Note: the PDK is modified. The flow below ran on ASAP7 with modified .lib files, in which the cells' delays, pin capacitances and power were randomly rescaled. The results are therefore not those of the original ASAP7. The other PDK files (.lef, .gds, wire RC) are unchanged.

===== src/rtl/slave_bit_timer.sv =====
// slave_bit_timer
// Bit/byte timing stage of the I2C slave. Counts SCL clocks inside each
// 9-clock frame (8 data bits + ACK) and issues single-cycle strobes for the
// controller FSM and the RX/TX shift registers.
// Ports:
//   clk, n_rst            clock, asynchronous active-low reset
//   SCL_sync              synchronized SCL
//   start, stop           1-clk START/repeated-START and STOP pulses
//   rx_enable, tx_enable  shifting permissions from the controller
//   rx_sample, tx_shift   shift register strobes
//   byte_received, ack_prep, ack_check, ack_done  controller strobes
//   bit_count             bit index 0..8 (8 = ACK slot)
module slave_bit_timer #(
    parameter int unsigned HOLD_CYCLES = 2
) (
    input  logic       clk,
    input  logic       n_rst,
    input  logic       SCL_sync,
    input  logic       start,
    input  logic       stop,
    input  logic       rx_enable,
    input  logic       tx_enable,
    output logic       rx_sample,
    output logic       tx_shift,
    output logic       byte_received,
    output logic       ack_prep,
    output logic       ack_check,
    output logic       ack_done,
    output logic [3:0] bit_count
);

    localparam int unsigned CNT_W = 4;
    localparam int unsigned BC_W  = 4;
    localparam logic [CNT_W-1:0] HOLD_LD = CNT_W'(HOLD_CYCLES);
    localparam bit NO_HOLD = (HOLD_CYCLES == 0);

    typedef enum logic [1:0] {
        IDLE = 2'd0,
        DATA = 2'd1,
        ACK  = 2'd2
    } state_t;

    state_t            state, state_n;
    logic [BC_W-1:0]   bc_n;
    logic [CNT_W-1:0]  hold_cnt, hold_n;
    logic              fall_pend, fall_pend_n;
    logic              rise_pend, rise_pend_n;
    logic              scl_q;
    logic              rx_sample_n, tx_shift_n, byte_received_n;
    logic              ack_prep_n, ack_check_n, ack_done_n;
    logic              rise, fall, fall_ev, rise_ev;

    assign rise = SCL_sync & ~scl_q;
    assign fall = ~SCL_sync & scl_q;

    // State, counters and registered strobes
    always_ff @(posedge clk or negedge n_rst) begin
        if (!n_rst) begin
            state         <= IDLE;
            bit_count     <= '0;
            hold_cnt      <= '0;
            fall_pend     <= 1'b0;
            rise_pend     <= 1'b0;
            scl_q         <= 1'b1;
            rx_sample     <= 1'b0;
            tx_shift      <= 1'b0;
            byte_received <= 1'b0;
            ack_prep      <= 1'b0;
            ack_check     <= 1'b0;
            ack_done      <= 1'b0;
        end else begin
            state         <= state_n;
            bit_count     <= bc_n;
            hold_cnt      <= hold_n;
            fall_pend     <= fall_pend_n;
            rise_pend     <= rise_pend_n;
            scl_q         <= SCL_sync;
            rx_sample     <= rx_sample_n;
            tx_shift      <= tx_shift_n;
            byte_received <= byte_received_n;
            ack_prep      <= ack_prep_n;
            ack_check     <= ack_check_n;
            ack_done      <= ack_done_n;
        end
    end

    // Next-state, hold sequencing and strobe generation
    always_comb begin
        state_n         = state;
        bc_n            = bit_count;
        hold_n          = hold_cnt;
        fall_pend_n     = fall_pend;
        rise_pend_n     = 1'b0;
        rx_sample_n     = 1'b0;
        tx_shift_n      = 1'b0;
        byte_received_n = 1'b0;
        ack_prep_n      = 1'b0;
        ack_check_n     = 1'b0;
        ack_done_n      = 1'b0;
        fall_ev         = 1'b0;
        rise_ev         = 1'b0;

        if (start) begin
            state_n     = DATA;
            bc_n        = '0;
            fall_pend_n = 1'b0;
            hold_n      = '0;
        end else if (stop) begin
            state_n     = IDLE;
            bc_n        = '0;
            fall_pend_n = 1'b0;
            hold_n      = '0;
        end else if (state == IDLE) begin
            fall_pend_n = 1'b0;
            hold_n      = '0;
        end else begin
            // A rise flushes a pending fall now and defers its own strobe a cycle
            if (fall_pend && (rise || hold_cnt <= CNT_W'(1))) begin
                fall_ev     = 1'b1;
                fall_pend_n = 1'b0;
                hold_n      = '0;
            end else if (fall_pend) begin
                hold_n = hold_cnt - CNT_W'(1);
            end
            rise_ev     = (rise && !fall_pend) || rise_pend;
            rise_pend_n = rise && fall_pend;

            if (fall) begin
                if (NO_HOLD && !rise_pend) begin
                    fall_ev = 1'b1;
                end else begin
                    // Never let a fresh fall strobe collide with a deferred rise
                    fall_pend_n = 1'b1;
                    hold_n      = NO_HOLD ? CNT_W'(1) : HOLD_LD;
                end
            end

            if (fall_ev) begin
                if (state == DATA) begin
                    if (bit_count == BC_W'(8)) begin
                        ack_prep_n = 1'b1;
                        state_n    = ACK;
                    end else if (bit_count != '0) begin
                        tx_shift_n = tx_enable;
                    end
                end else begin
                    ack_done_n = 1'b1;
                    bc_n       = '0;
                    state_n    = DATA;
                end
            end else if (rise_ev) begin
                if (state == DATA) begin
                    rx_sample_n = rx_enable;
                    if (bit_count < BC_W'(8)) begin
                        bc_n = bit_count + BC_W'(1);
                    end
                    byte_received_n = (bit_count == BC_W'(7));
                end else begin
                    ack_check_n = 1'b1;
                end
            end
        end
    end

endmodule


===== config.mk =====
export PLATFORM = asap7
export DESIGN_NAME = slave_bit_timer
export DESIGN_NICKNAME = d
export VERILOG_FILES = /design/src/rtl/slave_bit_timer.sv
export SDC_FILE = /design/constraint.sdc
export NUM_CORES = 1
export LEC_CHECK = 0
export ABC_AREA = 1
export BUFFER_PORTS_ARGS = -buffer_cell BUFx2_ASAP7_75t_R
export CAP_MARGIN = 20
export CORE_MARGIN = 0.5
export CORE_UTILIZATION = 50
export CORNER = TC
export DETAILED_ROUTE_END_ITERATION = 6
export PLACE_DENSITY_LB_ADDON = 0.25
export SYNTH_ARGS = -nofsm -noshare
export SYNTH_HDL_FRONTEND = slang
export SYNTH_SLANG_ARGS = --single-unit
export TC_NLDM_LIB_FILES = /design/modified/asap7sc7p5t_AO_RVT_TT_nldm_211120.lib /design/modified/asap7sc7p5t_INVBUF_RVT_TT_nldm_220122.lib /design/modified/asap7sc7p5t_OA_RVT_TT_nldm_211120.lib /design/modified/asap7sc7p5t_SIMPLE_RVT_TT_nldm_211120.lib /design/modified/asap7sc7p5t_SEQ_RVT_TT_nldm_220123.lib

===== constraint.sdc =====
# times in ps, capacitances in fF
create_clock -name clk -period 200 [get_ports clk]
set_input_delay 50 -clock clk [delete_from_list [all_inputs] [get_ports clk]]
set_output_delay 50 -clock clk [all_outputs]
set_load 1 [all_outputs]

===== asap7_excerpts/config.mk =====
# From asap7/config.mk (excerpt)
# The design's config.mk overrides what is set with ?=.
export DONT_USE_CELLS          = *x1p*_ASAP7* *xp*_ASAP7*
export DONT_USE_CELLS          += SDF* ICG*
export IO_PLACER_H             ?= M4
export IO_PLACER_V             ?= M5
export PLACE_DENSITY ?= 0.60
export MIN_ROUTING_LAYER       ?= M2
export MIN_CLK_ROUTING_LAYER   ?= M4
export MAX_ROUTING_LAYER       ?= M7

===== asap7_excerpts/tech.lef =====
# From asap7/lef/asap7_tech_1x_201209.lef (excerpt)
LAYER M2
  TYPE ROUTING ;
  DIRECTION HORIZONTAL ;
  WIDTH 0.018 ;
  PITCH 0.045 0.036 ;
END M2
LAYER M3
  TYPE ROUTING ;
  DIRECTION VERTICAL ;
  PITCH 0.036 ;
  WIDTH 0.018 ;
END M3
LAYER M4
  TYPE ROUTING ;
  DIRECTION HORIZONTAL ;
  PITCH 0.048 ;
  WIDTH 0.024 ;
END M4
LAYER M5
  TYPE ROUTING ;
  DIRECTION VERTICAL ;
  PITCH 0.048 ;
  WIDTH 0.024 ;
END M5
LAYER M6
  TYPE ROUTING ;
  DIRECTION HORIZONTAL ;
  PITCH 0.064 ;
  WIDTH 0.032 ;
END M6
LAYER M7
  TYPE ROUTING ;
  DIRECTION VERTICAL ;
  PITCH 0.064 ;
  WIDTH 0.032 ;
  TYPE ROUTING ;
  DIRECTION VERTICAL ;
END M7
# From asap7/lef/asap7sc7p5t_28_R_1x_220121a.lef (excerpt)
SITE asap7sc7p5t
  CLASS CORE ;
  SIZE 0.054 BY 0.270 ;
END asap7sc7p5t

===== asap7_excerpts/setRC.tcl =====
# From asap7/setRC.tcl (excerpt)
# Resistance in kohm and capacitance in fF, per um of wire. Final timing uses extracted values instead.
set_layer_rc -layer M2 -resistance 4.62311E-02 -capacitance 1.84542E-01
set_layer_rc -layer M3 -resistance 3.63251E-02 -capacitance 1.53955E-01
set_layer_rc -layer M4 -resistance 2.03083E-02 -capacitance 1.89434E-01
set_layer_rc -layer M5 -resistance 1.93005E-02 -capacitance 1.71593E-01
set_layer_rc -layer M6 -resistance 1.18619E-02 -capacitance 1.76146E-01
set_layer_rc -layer M7 -resistance 1.25311E-02 -capacitance 1.47030E-01
set_wire_rc -signal -resistance 3.23151E-02 -capacitance 1.73323E-01
set_wire_rc -clock -resistance 5.13971E-02 -capacitance 1.44549E-01

===== asap7_excerpts/modified/cells.lib =====
/* modified .lib: these are not the original PDK's values */
/* An excerpt, not the whole library; the values are the modified ones that the flow read. Cells:
   for some kinds of gate, the type with the most total area after synthesis of run 1. It also
   covers part of the worst setup path after synthesis of run 1. Delay tables are given for some
   arcs of that path, cut to the rows and columns near its slews and loads. The other tables are
   samples, cut to their first index points. All files have the units and conditions of the first.
   Other cells, attributes and tables are omitted. */
/* /design/modified/asap7sc7p5t_AO_RVT_TT_nldm_211120.lib (modified) */
library (asap7sc7p5t_AO_RVT_TT_nldm_211120) {
  delay_model : table_lookup;
  capacitive_load_unit (1,ff);
  leakage_power_unit : "1pW";
  time_unit : "1ps";
  voltage_unit : "1V";
  nom_voltage : 0.7;
  lu_table_template (delay_template_7x7_x1) {
    variable_1 : input_net_transition;
    variable_2 : total_output_net_capacitance;
  }
  cell (AOI21x1_ASAP7_75t_R) {
    area : 0.11664;
    leakage_power () {
      value : 91.4105;
    }
    pin (Y) {
      direction : output;
      function : "(!A1 * !B) + (!A2 * !B)";
      timing () {
        related_pin : "A1";
        timing_sense : negative_unate;
        timing_type : combinational;
        cell_rise (delay_template_7x7_x1) {
          index_1 ("5, 10");
          index_2 ("0.36, 0.72");
          values ( \
            "8.14175, 9.66436", \
            "9.38451, 10.8927" \
          );
        }
      }
    }
    pin (A1) {
      direction : input;
      capacitance : 0.901141;
    }
    pin (A2) {
      direction : input;
      capacitance : 0.780264;
    }
    pin (B) {
      direction : input;
      capacitance : 0.91884;
    }
  }
}
/* /design/modified/asap7sc7p5t_INVBUF_RVT_TT_nldm_220122.lib (modified) */
library (asap7sc7p5t_INVBUF_RVT_TT_nldm_211120) {
  lu_table_template (delay_template_7x7_x1) {
    variable_1 : input_net_transition;
    variable_2 : total_output_net_capacitance;
  }
  cell (BUFx3_ASAP7_75t_R) {
    area : 0.08748;
    leakage_power () {
      value : 94.1326;
    }
    pin (Y) {
      direction : output;
      function : "A";
      timing () {
        related_pin : "A";
        timing_sense : positive_unate;
        timing_type : combinational;
        cell_rise (delay_template_7x7_x1) {
          index_1 ("5, 10, 20");
          index_2 ("1.44, 2.88");
          values ( \
            "14.8758, 17.2107", \
            "16.5948, 18.918", \
            "19.7873, 22.0875" \
          );
        }
      }
    }
    pin (A) {
      direction : input;
      capacitance : 0.642182;
    }
  }
  cell (INVx1_ASAP7_75t_R) {
    area : 0.04374;
    leakage_power () {
      value : 41.4386;
    }
    pin (Y) {
      direction : output;
      function : "!A";
    }
    pin (A) {
      direction : input;
      capacitance : 0.446348;
    }
  }
  cell (INVx5_ASAP7_75t_R) {
    area : 0.10206;
    pin (Y) {
      direction : output;
      function : "!A";
      timing () {
        related_pin : "A";
        timing_sense : negative_unate;
        timing_type : combinational;
        cell_rise (delay_template_7x7_x1) {
          index_1 ("20, 40, 80");
          index_2 ("5.76, 11.52, 23.04");
          values ( \
            "13.2232, 18.1291, 26.9814", \
            "17.8621, 24.5127, 34.4759", \
            "24.2428, 33.4965, 46.9031" \
          );
        }
      }
    }
    pin (A) {
      direction : input;
      capacitance : 2.09339;
    }
  }
}
/* /design/modified/asap7sc7p5t_SIMPLE_RVT_TT_nldm_211120.lib (modified) */
library (asap7sc7p5t_SIMPLE_RVT_TT_nldm_211120) {
  lu_table_template (delay_template_7x7_x1) {
    variable_1 : input_net_transition;
    variable_2 : total_output_net_capacitance;
  }
  power_lut_template (power_template_7x7_x1) {
    variable_1 : input_transition_time;
    variable_2 : total_output_net_capacitance;
  }
  cell (AND3x1_ASAP7_75t_R) {
    area : 0.08748;
    leakage_power () {
      value : 52.3952;
    }
    pin (Y) {
      direction : output;
      function : "(A * B * C)";
      timing () {
        related_pin : "A";
        timing_sense : positive_unate;
        timing_type : combinational;
        cell_rise (delay_template_7x7_x1) {
          index_1 ("5, 10, 20");
          index_2 ("0.72, 1.44, 2.88");
          values ( \
            "19.7129, 23.117, 28.9388", \
            "20.8791, 24.3258, 30.0807", \
            "23.4586, 26.8062, 32.6178" \
          );
        }
      }
    }
    pin (A) {
      direction : input;
      capacitance : 0.412828;
    }
    pin (B) {
      direction : input;
      capacitance : 0.387111;
    }
    pin (C) {
      direction : input;
      capacitance : 0.386603;
    }
  }
  cell (NAND2x1_ASAP7_75t_R) {
    area : 0.08748;
    leakage_power () {
      value : 75.7255;
    }
    pin (Y) {
      direction : output;
      function : "(!A) + (!B)";
      timing () {
        related_pin : "B";
        timing_sense : negative_unate;
        timing_type : combinational;
        cell_fall (delay_template_7x7_x1) {
          index_1 ("20, 40, 80");
          index_2 ("0.72, 1.44, 2.88");
          values ( \
            "6.74243, 8.65181, 11.7122", \
            "8.51644, 11.1535, 15.2903", \
            "10.5475, 14.116, 19.8135" \
          );
        }
      }
      internal_power () {
        related_pin : "B";
        rise_power (power_template_7x7_x1) {
          index_1 ("5, 10, 20");
          index_2 ("0.72, 1.44");
          values ( \
            "0.157055, 0.163302", \
            "0.150876, 0.155771", \
            "0.144764, 0.148488" \
          );
        }
      }
    }
    pin (A) {
      direction : input;
      capacitance : 0.831754;
    }
    pin (B) {
      direction : input;
      capacitance : 0.831878;
    }
  }
  cell (NOR2x1_ASAP7_75t_R) {
    area : 0.08748;
    leakage_power () {
      value : 60.7265;
    }
    pin (Y) {
      direction : output;
      function : "(!A * !B)";
      timing () {
        related_pin : "B";
        timing_sense : negative_unate;
        timing_type : combinational;
        cell_fall (delay_template_7x7_x1) {
          index_1 ("5, 10");
          index_2 ("1.44, 2.88, 5.76, 11.52");
          values ( \
            "7.45042, 11.0294, 18.0576, 32.0879", \
            "8.65628, 12.3336, 19.334, 33.4006" \
          );
        }
      }
      internal_power () {
        related_pin : "B";
        rise_power (power_template_7x7_x1) {
          index_1 ("5, 10, 20");
          index_2 ("0.72, 1.44, 2.88");
          values ( \
            "0.148253, 0.151158, 0.153246", \
            "0.143552, 0.148023, 0.149263", \
            "0.140325, 0.142708, 0.145354" \
          );
        }
      }
    }
    pin (A) {
      direction : input;
      capacitance : 0.86117;
    }
    pin (B) {
      direction : input;
      capacitance : 0.874775;
    }
  }
  cell (TIEHIx1_ASAP7_75t_R) {
    area : 0.04374;
    leakage_power () {
      value : 0.815455;
    }
    pin (H) {
      direction : output;
      function : "1";
    }
  }
  cell (XOR2x2_ASAP7_75t_R) {
    area : 0.16038;
    leakage_power () {
      value : 100.504;
    }
    pin (Y) {
      direction : output;
      function : "(A * !B) + (!A * B)";
      timing () {
        related_pin : "A";
        timing_sense : positive_unate;
        timing_type : combinational;
        when : "!B";
        cell_rise (delay_template_7x7_x1) {
          index_1 ("5, 10");
          index_2 ("1.44, 2.88");
          values ( \
            "16.1261, 18.861", \
            "16.9706, 19.7037" \
          );
        }
      }
    }
    pin (A) {
      direction : input;
      capacitance : 0.856378;
    }
    pin (B) {
      direction : input;
      capacitance : 0.903989;
    }
  }
}
/* /design/modified/asap7sc7p5t_SEQ_RVT_TT_nldm_220123.lib (modified) */
library (asap7sc7p5t_SEQ_RVT_TT_nldm_220123) {
  lu_table_template (delay_template_7x7) {
    variable_1 : input_net_transition;
    variable_2 : total_output_net_capacitance;
  }
  power_lut_template (passive_power_template_7x1) {
    variable_1 : input_transition_time;
  }
  cell (DFFASRHQNx1_ASAP7_75t_R) {
    area : 0.37908;
    leakage_power () {
      value : 135.621;
    }
    pin (QN) {
      direction : output;
      function : "IQN";
      timing () {
        related_pin : "CLK";
        timing_sense : non_unate;
        timing_type : rising_edge;
        cell_fall (delay_template_7x7) {
          index_1 ("5, 10, 20");
          index_2 ("2.88, 5.76, 11.52");
          values ( \
            "61.1667, 73.3872, 93.0566", \
            "62.7403, 74.9608, 94.6345", \
            "65.7986, 78.0213, 97.6967" \
          );
        }
      }
    }
    pin (CLK) {
      direction : input;
      capacitance : 0.453641;
      internal_power () {
        when : "(!D * !RESETN * !SETN * !QN)";
        rise_power (passive_power_template_7x1) {
          index_1 ("5, 10, 20");
          values ( \
            "0.19759, 0.19544, 0.191829" \
          );
        }
      }
    }
    pin (D) {
      direction : input;
      capacitance : 0.550445;
    }
    pin (RESETN) {
      direction : input;
      capacitance : 0.724994;
    }
    pin (SETN) {
      direction : input;
      capacitance : 1.05786;
    }
    ff (IQN,IQNN) {
      clear : "!SETN";
      clocked_on : "CLK";
      next_state : "!D";
      preset : "!RESETN";
    }
  }
}

The following results are with the modified .lib, not the original.
The excerpt's cells in the synthesized netlist of run 1
Instances and area: DFFASRHQNx1 (count 19, total area 7.203 µm²); NAND2x1 (count 31, total area 2.712 µm²); NOR2x1 (count 19, total area 1.662 µm²); INVx1 (count 19, total area 0.831 µm²); XOR2x2 (count 3, total area 0.481 µm²); AND3x1 (count 4, total area 0.350 µm²); AOI21x1 (count 3, total area 0.350 µm²); BUFx3 (count 2, total area 0.175 µm²); INVx5 (count 1, total area 0.102 µm²); TIEHIx1 (count 1, total area 0.044 µm²); other types (9) (count 41, total area 5.220 µm²); total (count 143, total area 19.129 µm²).

Cell delays on the worst setup path before layout of run 1
Ideal clock, no wire load.

Path kind: flip-flop to flip-flop. Clock arrival at the launching flip-flop: 0.0 ps.

Arc by arc: DFFASRHQNx1 (pins CLK to QN, edge in and out rise to fall, input transition 0.0 ps, output load 4.78 fF, arc delay 67.7 ps); INVx5 (pins A to Y, edge in and out fall to rise, input transition 45.7 ps, output load 6.18 fF, arc delay 19.3 ps); NAND2x1 (pins B to Y, edge in and out rise to fall, input transition 22.0 ps, output load 0.87 fF, arc delay 7.3 ps); NOR2x1 (pins B to Y, edge in and out fall to rise, input transition 8.3 ps, output load 0.87 fF, arc delay 7.4 ps); NOR2x1 (pins B to Y, edge in and out rise to fall, input transition 9.5 ps, output load 3.13 fF, arc delay 12.8 ps); NOR2x1 (pins B to Y, edge in and out fall to rise, input transition 20.1 ps, output load 1.24 fF, arc delay 11.2 ps); AND3x1 (pins A to Y, edge in and out rise to rise, input transition 13.6 ps, output load 0.64 fF, arc delay 21.4 ps); BUFx3 (pins A to Y, edge in and out rise to rise, input transition 11.0 ps, output load 0.55 fF, arc delay 15.5 ps).

Arrival time: 162.6 ps. Required time: 183.3 ps. Setup slack: 20.7 ps.

The following results are with the modified .lib, not the original.
==> results of run 1 <==
==> logic make-up after synthesis <==
kind of cell / Yosys count / synth area share [%]
flops: 19 / 37.7
compound gates: 3 / 1.83
other cells: 1 / 0.229
buf+inv: 31 / 8.61
simple gates: 84 / 47.5
xor+xnor: 5 / 4.19
==> routing by layer <==
layer | track usage [%] | wire length (µm) | part of all wire, % | vias to the layer above
M1 | - | - | - | 484
M4 | 1.66 | 15 | 5.5 | 14
M7 | 0 | 0 | 0 | -
M6 | 0 | 0 | 0 | 0
M2 | 17.6 | 105 | 39 | 621
M5 | 2.73 | 7 | 2.6 | 0
M3 | 15.8 | 144 | 53 | 41
==> repair_timing <==
action / CTS / global route
hold buffers: 0 / 0
setup endpoints to repair: 1 / 4
setup buffers: 1 / 5
pin swaps: 0 / 0
==> critical path, stage by stage (launching register included) <==
cell,delay (ps)
DFFASRHQNx1,76
INVx5,18
NAND2x1,10
NOR2x1,8
NOR2x1,16
NAND3x1,18
NAND2x2,15
NAND2x1,9
NAND2x2,6
==> area by class of cell <==
cell class / count / area [µm²] / area share (%)
inverter: 28 / 1.40 / 6.09
tap: 44 / 1.28 / 5.58
timing repair buffer: 23 / 1.78 / 7.74
clock buffer: 3 / 0.219 / 0.951
sequential: 19 / 7.20 / 31.3
clock inverter: 1 / 0.0437 / 0.190
multi-input combinational: 92 / 10.2 / 44.5
tie: 19 / 0.831 / 3.61
==> sequential cells by signal, summed over array words and instances (netlist names) <==
name	flops
scl_q	1
fall_pend	1
hold_cnt	4
ack_prep	1
state	2
tx_shift	1
bit_count	4
ack_check	1
rise_pend	1
rx_sample	1
ack_done	1
byte_received	1
==> worst min path at each step <==
stage | slack [ps] | depth (start not counted) | endpoint | start
floorplan | 26 | 0 | scl_q | n_rst
global placement | 61 | 2 | ack_check | rise_pend
detailed placement | 61 | 2 | ack_check | rise_pend
CTS | 8 | 1 | scl_q | SCL_sync
global route | 7 | 1 | scl_q | SCL_sync
finish | 9 | 1 | scl_q | SCL_sync
==> power breakdown <==
group          internal (µW)  switching [µW]
registers               53.6            3.52
logic                   22.8            41.1
clock network           14.8            33.7
==> stage by stage <==
stage | hold slack [ps] | util (%) | instance area [µm²] | worst slack [ps]
final | 9.17 | 63.4 | 23.0 | 6.90
after global routing | 6.83 | 63.4 | 23.0 | 0.175
after CTS | 7.82 | 62.2 | 22.6 | 1.00
after detailed placement | 61.1 | 61.3 | 22.2 | 12.2
after global placement | 60.5 | 61.3 | 22.2 | 16.6
after floorplan | 25.7 | - | 19.9 | 20.7
==> cell usage in the layout (no fill, tap or decap), drive strengths merged <==
cell | synthesis | layout
NOR2 | 22 | 22
AND2 | 3 | 3
NOR3 | 1 | 1
DFFASRHQN | 19 | 19
AND3 | 4 | 4
AOI21 | 3 | 3
BUF | 3 | 26
XNOR2 | 2 | 2
XOR2 | 3 | 3
TIEHI | 1 | 19
AND4 | 1 | 1
INV | 28 | 29
NAND2 | 40 | 40
NAND3 | 13 | 13
==> results.toml, run 1 <==
[floorplan]
rows = 22
die-area_um2 = 51.6
ioPinCount = 17
core-area_um2 = 36.2
start_util_pct = 52.8
die_h_um = 7.19
die_w_um = 7.19

[sta]
worstMarginPinSlew_ps = 81.9
fin_setup_tns_ps = 0
fmax_mhz = 5180
hold_viol = 0
slew_headroom_pct = 74.4
layout_min_cycle_time_ps = 193
rsz0062_at_grt = "false"
skew_ps = 3.91
slew_violations = 0
fin_crit_sh_pct = 96.5
setup_viol_count_final = 0

[synthesis]
synth_top_area_cell = "DFFASRHQNx1"
yosys_warnings = 1
synth.ff_latch_count = 19
ys_seq_area_share_pct = 37.7
synth_area_leaders = "DFFASRHQNx1 (38%), NAND2x1 (14%), NAND3x1 (11%)"
synthTopCellsByCount = "NAND2x1 (31), DFFASRHQNx1 (19), INVx1 (19), NOR2x1 (19), NAND3x1 (13)"
synthCells = 143
synth_top_area_share_pct = 37.7
synth_most_common_cell = "NAND2x1"
syn_avg_cell_area_um2 = 0.134
ys_types = 19
ys.flop_type = "DFFASRHQNx1"
synthesis.area_um2 = 19.1
synthArstFlopShare_pct = 100

[cells_and_area]
layout.cells.non_filler = 229
final_layout_size_suffix_gt1_share_pct = 29.7
nets = 193
num-fill-cells = 204
diodes = 0
syn2layout_area_growth_pct = 20.2

[clocking]
cts-resized-gates = 0
clk_latency_ps = 44
cts_tree = "done"
cts_root_buffer = "BUFx2"
cts_buffers = 3
clk_pin_slew_ps = 31
clock_path_buffers = 2
h-tree-depth = 1
clock_sinks = 19

[critical_path]
r2r_slack_ps = 7
reg2reg_depth = 8
r2r_end = "bit_count[1]"
r2r-start = "fall_pend"
critPathCapture = "bit_count[1]"
worstSetupEndpointType = "flop"
cp-start-kind = "flop"
cp-startpoint = "fall_pend"
cp.arrival_ps = 223
cp_max_fo = 6
crit_type = "reg -> reg"
crit_required_ps = 230

[place]
dp_cells = 219
port_buffers = 16
place_congestion = 0.476
dp_hpwl_um = 221

[route]
wl_per_cell_um = 1.19
wirelength_um = 272
drt_iter0_markers = 34
drc = 0
vias = 1160
dr.pass1.iters = 2
viasPerCell = 5.07
ant_nets = 0

[pwr]
leakagePower_uw = 0.0104
ir_worst_vdd_mv = 2.55
power_uw = 170
power_density_nw_per_um2 = 7370

[global_routing]
grt_pass1_wl_um = 489
grt.total_usage_pct = 7.74
gr-total-overflow = 0
grt_max_degree = 20
grt_pass1_vias = 1134

[run_status]
status = "complete, no violations"

[min_path]
hold_path.class = "in -> reg"

[job]
maxCapViolCount = 0
(Power assumes the default switching activity.)
==> inputs of run 2 (changes only) <==
--- a/config.mk
+++ b/config.mk
@@ -9,4 +9,5 @@
 export BUFFER_PORTS_ARGS = -buffer_cell BUFx2_ASAP7_75t_R
 export CAP_MARGIN = 20
+export CORE_ASPECT_RATIO = 1.1
 export CORE_MARGIN = 0.5
 export CORE_UTILIZATION = 50
==> constraint.sdc (replaced) <==
# times in ps, capacitances in fF
create_clock -name clk -period 200 [get_ports clk]
set_input_delay 20 -clock clk [delete_from_list [all_inputs] [get_ports clk]]
set_output_delay 20 -clock clk [all_outputs]
set_load 1 [all_outputs]
The following results are with the modified .lib, not the original.
==> results.toml, run 2 (same netlist as run 1, synthesis figures left out) <==
[min_path]
hold_path.class = "in -> reg"
min_to = "ack_done"
hold_depth = 3
min-delay-start = "start"

[route]
viasPerCell = 5.19
drc = 0
m2Wirelength_um = 107
dr_wl_m3_um = 157
vias = 1215
ant_nets = 0
route.m4.wl_um = 18
wl_per_cell_um = 1.25
dr.pass1.iters = 2
drt_iter0_markers = 14
wirelength_um = 292

[critical_path]
crit_type = "reg -> reg"
cp_top_family = "flip-flops"
reg2reg_depth = 7
worstSetupEndpointType = "flop"
cp-start-kind = "flop"
r2r_slack_ps = 7
crit_top_cell = "NAND2x2"
crit_required_ps = 230
crit_chain = "INVx5 -> NAND2x2 -> NAND2x2 -> AOI21x1 -> NAND2x2 -> NAND2x1 -> NAND2x2"
r2r-start = "fall_pend"
max_stage_delay_ps = 78
cp_max_fo = 6
r2r_end = "bit_count[2]"
cp.arrival_ps = 223
slowest_stage = "DFFASRHQNx1"
critPathBufInv = 1

[pwr]
leakagePower_uw = 0.0102
power_uw = 171
ir_worst_vdd_mv = 5.50
power_density_nw_per_um2 = 7370

[clocking]
cts_setup_buffers = 0
clk_latency_ps = 45
cts_buffers = 3
cts_root_buffer = "BUFx2"
cts_tree = "done"
clock_sinks = 19
clk_pin_slew_ps = 33
h-tree-depth = 1
clock_path_buffers = 2

[cells_and_area]
diodes = 0
final_layout_size_suffix_gt1_share_pct = 30.9
final_cell_mix = "NAND2x1 (31), BUFx2 (28), INVx1 (20)"
final_common_cell = "NAND2x1"
final_area_um2 = 23.2
largestRegisters = "bit_count (4), hold_cnt (4), state (2)"
nets = 196
syn2layout_area_growth_pct = 21.2
layout.cells.non_filler = 234

[floorplan]
start_util_pct = 52.8
die_w_um = 6.90
ioPinCount = 17
die_h_um = 7.49
die-area_um2 = 51.6
rows = 23
core-area_um2 = 36.2

[sta]
slew_headroom_pct = 76.2
worstMarginPinSlew_ps = 76.3
hold_ws_ps = 1.60
layout_min_cycle_time_ps = 193
rsz0062_at_grt = "false"
fin_setup_tns_ps = 0
skew_ps = 3.91
hold_viol = 0
fmax_mhz = 5190
setup_viol_count_final = 0
fin_crit_sh_pct = 96.3
slew_violations = 0

[place]
dp_cells = 221
place_congestion = 0.480
port_buffers = 16
dp_hpwl_um = 232
placed_cell_area_um2 = 22.3

[global_routing]
gr-total-overflow = 0
grt_max_degree = 19
grt.total_usage_pct = 7.77
grt_pass1_vias = 1248
grt_pass1_wl_um = 519

[run_status]
status = "complete, no violations"

[job]
maxCapViolCount = 0
==> run 2: area by class of cell <==
class,instances,area [µm²]
fill,205,13.0
tie,19,0.831
inverter,28,1.40
timing repair buffer,26,1.91
clock inverter,1,0.0437
tap,46,1.34
clock buffer,3,0.219
multi-input combinational,92,10.2
sequential,19,7.20
==> run 2: how the worst max path moves through the flow <==
stage                     slack, ps  cells past startpoint       from           end
after floorplan                  21                      7  fall_pend      tx_shift
after global placement           18                      7  fall_pend  bit_count[1]
after detailed placement         14                      7  fall_pend  bit_count[2]
after CTS                         7                      7  fall_pend  bit_count[2]
after global routing              1                      8  fall_pend  bit_count[2]
final                             7                      7  fall_pend  bit_count[2]
==> run 2: through the flow <==
stage	util [%]	worst slack (ps)
3_5_place_dp	61.5	13.8
6_report	64.0	7.47
2_1_floorplan	-	20.7
4_1_cts	63.8	7.18
5_1_grt	64.0	1.23
3_3_place_gp	61.5	17.5
==> run 2: metal layers <==
metal / share of wire, % / vias up / GRT usage [%]
M4: 6.2 / 13 / 1.68
M6: 0 / 0 / 0
M2: 37 / 661 / 16.3
M1: - / 490 / -
M3: 54 / 51 / 17.2
M5: 2.7 / 0 / 2.47
M7: 0 / - / 0
==> run 2: worst reg2reg max path, stage by stage, from the launching register on <==
cell and delay, ps:
DFFASRHQNx1 78, INVx5 20, NAND2x2 11, NAND2x2 13
AOI21x1 24, NAND2x2 17, NAND2x1 10, NAND2x2 6
==> run 2: what timing repair did <==
item / CTS / global route
hold endpoints to repair: 23 / 1
gates resized for setup: 0 / 0
hold buffers: 8 / 1
==> run 2: power breakdown <==
part	internal (µW)	switching (µW)
combinational	22.3	40.7
clock	14.8	35.3
sequential	53.6	4.25
total	90.7	80.2
==> inputs of run 3 (changes only) <==
Settings changed: CELL_PAD_IN_SITES_DETAIL_PLACEMENT set to 1, CELL_PAD_IN_SITES_GLOBAL_PLACEMENT set to 2, CORE_UTILIZATION 50 to 38.
The following results are with the modified .lib, not the original.
==> results.toml, run 3 (same netlist as run 1, synthesis figures left out) <==
[run_status]
status = "complete, no violations"

[clocking]
clk_pin_slew_ps = 34
clk_latency_ps = 46
cts-resized-gates = 0
cts_buffers = 3
clock_path_buffers = 2
cts_tree = "done"
cts_root_buffer = "BUFx2"
clock_sinks = 19
h-tree-depth = 1

[cells_and_area]
final_common_cell = "NAND2x1"
final_layout_size_suffix_gt1_share_pct = 31.6
final_cell_mix = "NAND2x1 (31), BUFx2 (30), INVx1 (20)"
syn2layout_area_growth_pct = 23.2
diodes = 0
largestRegisters = "bit_count (4), hold_cnt (4), state (2)"
num-fill-cells = 345
nets = 198

[floorplan]
die-area_um2 = 65.5
ioPinCount = 17
core-area_um2 = 48.8
start_util_pct = 39.2
die_w_um = 7.76
rows = 27
die_h_um = 8.44

[sta]
skew_ps = 5.41
layout_min_cycle_time_ps = 190
fin_setup_tns_ps = 0
slew_headroom_pct = 75.3
fmax_mhz = 5250
hold_viol = 0
worstMarginPinSlew_ps = 78.9
setup_viol_count_final = 0
rsz0062_at_grt = "false"
slew_violations = 0
setup_slack_ps = 9.52
fin_crit_sh_pct = 95.2

[pwr]
power_uw = 172
ir_worst_vdd_mv = 1.81
power_density_nw_per_um2 = 7280
leakagePower_uw = 0.0103

[job]
maxCapViolCount = 0

[place]
preCtsSetupSlack_ps = 12.5
place_congestion = 0.489
port_buffers = 16
dp_hpwl_um = 244

[global_routing]
gr-total-overflow = 0
grt_pass1_vias = 1232
grt.total_usage_pct = 6.81
grt_max_degree = 19
grt_pass1_wl_um = 538

[critical_path]
reg2reg_depth = 7
cp_max_fo = 6
crit_required_ps = 232
cp-start-kind = "flop"
crit_type = "reg -> reg"
worstSetupEndpointType = "flop"
r2r_slack_ps = 10
critPathCapture = "bit_count[1]"
cp.arrival_ps = 222
cp-startpoint = "fall_pend"
r2r-start = "fall_pend"
r2r_end = "bit_count[1]"

[route]
viasPerCell = 4.91
drt_iter0_markers = 15
wirelength_um = 318
ant_nets = 0
wl_per_cell_um = 1.30
vias = 1197
dr.pass1.iters = 3
drc = 0

[min_path]
hold_path.class = "in -> reg"
run 3: cell count changes in the layout (fill, tap and decap cells not counted):
| cell | before | now |
|---|---|---|
| BUFx2 | 28 | 30 |
run 3: how the worst min path moves through the flow:
| stage | startpoint | to | slack (ps) | cells after the start |
|---|---|---|---|---|
| finish | start | state[0] | 4 | 5 |
| global route | start | state[0] | 3 | 5 |
| CTS | rx_enable | rx_sample | 2 | 3 |
| detailed placement | SCL_sync | scl_q | 32 | 1 |
| global placement | SCL_sync | scl_q | 32 | 1 |
| floorplan | n_rst | scl_q | -4 | 0 |
run 3: power by group:
part	internal, µW	switching [µW]
Combinational	22.7	40.6
Sequential	53.6	4.36
Clock	14.8	35.5
Total	91.1	80.5
run 3: layout make-up:
cell class	instances	area, µm²	area share [%]
Clock inverter	1	0.0437	0.186
Sequential cell	19	7.20	30.6
Clock buffer	3	0.219	0.928
Tap cell	54	1.57	6.68
Multi-Input combinational cell	92	10.2	43.4
Timing Repair Buffer	28	2.06	8.73
Tie cell	19	0.831	3.53
Inverter	28	1.40	5.94
run 3: per-layer routing:
layer	track usage [%]	wire length, µm	part of all wire [%]	vias up
M7	0	0	0	-
M6	0	0	0	0
M5	2.19	8	2.5	0
M4	1.24	13	4.1	12
M3	14.6	165	52	34
M2	14.9	131	41	657
M1	-	-	-	494
run 3: metrics by stage:
step                hold slack (ps)  instances  area [µm²]  utilization, %
floorplan                     -4.27        161        19.9               -
global placement               32.2        229        22.5            46.1
detailed placement             32.4        229        22.5            46.1
CTS                            1.77        243        23.5            48.1
global route                   3.00        244        23.6            48.3
finish                         3.74        244        23.6            48.3
run 3: critical path, cell delays in order, from the launching register on:
cell         delay [ps]
DFFASRHQNx1          78
INVx5                20
NAND2x2              10
NAND2x2              13
AOI21x1              24
NAND2x2              16
NAND2x1               9
NAND2x2               6
run 3: repair_timing:
item / 4_1_cts / 5_1_grt
setup buffers: 0 / 0
setup endpoints to repair: 0 / 0
hold endpoints to repair: 23 / 1
hold buffers: 10 / 1
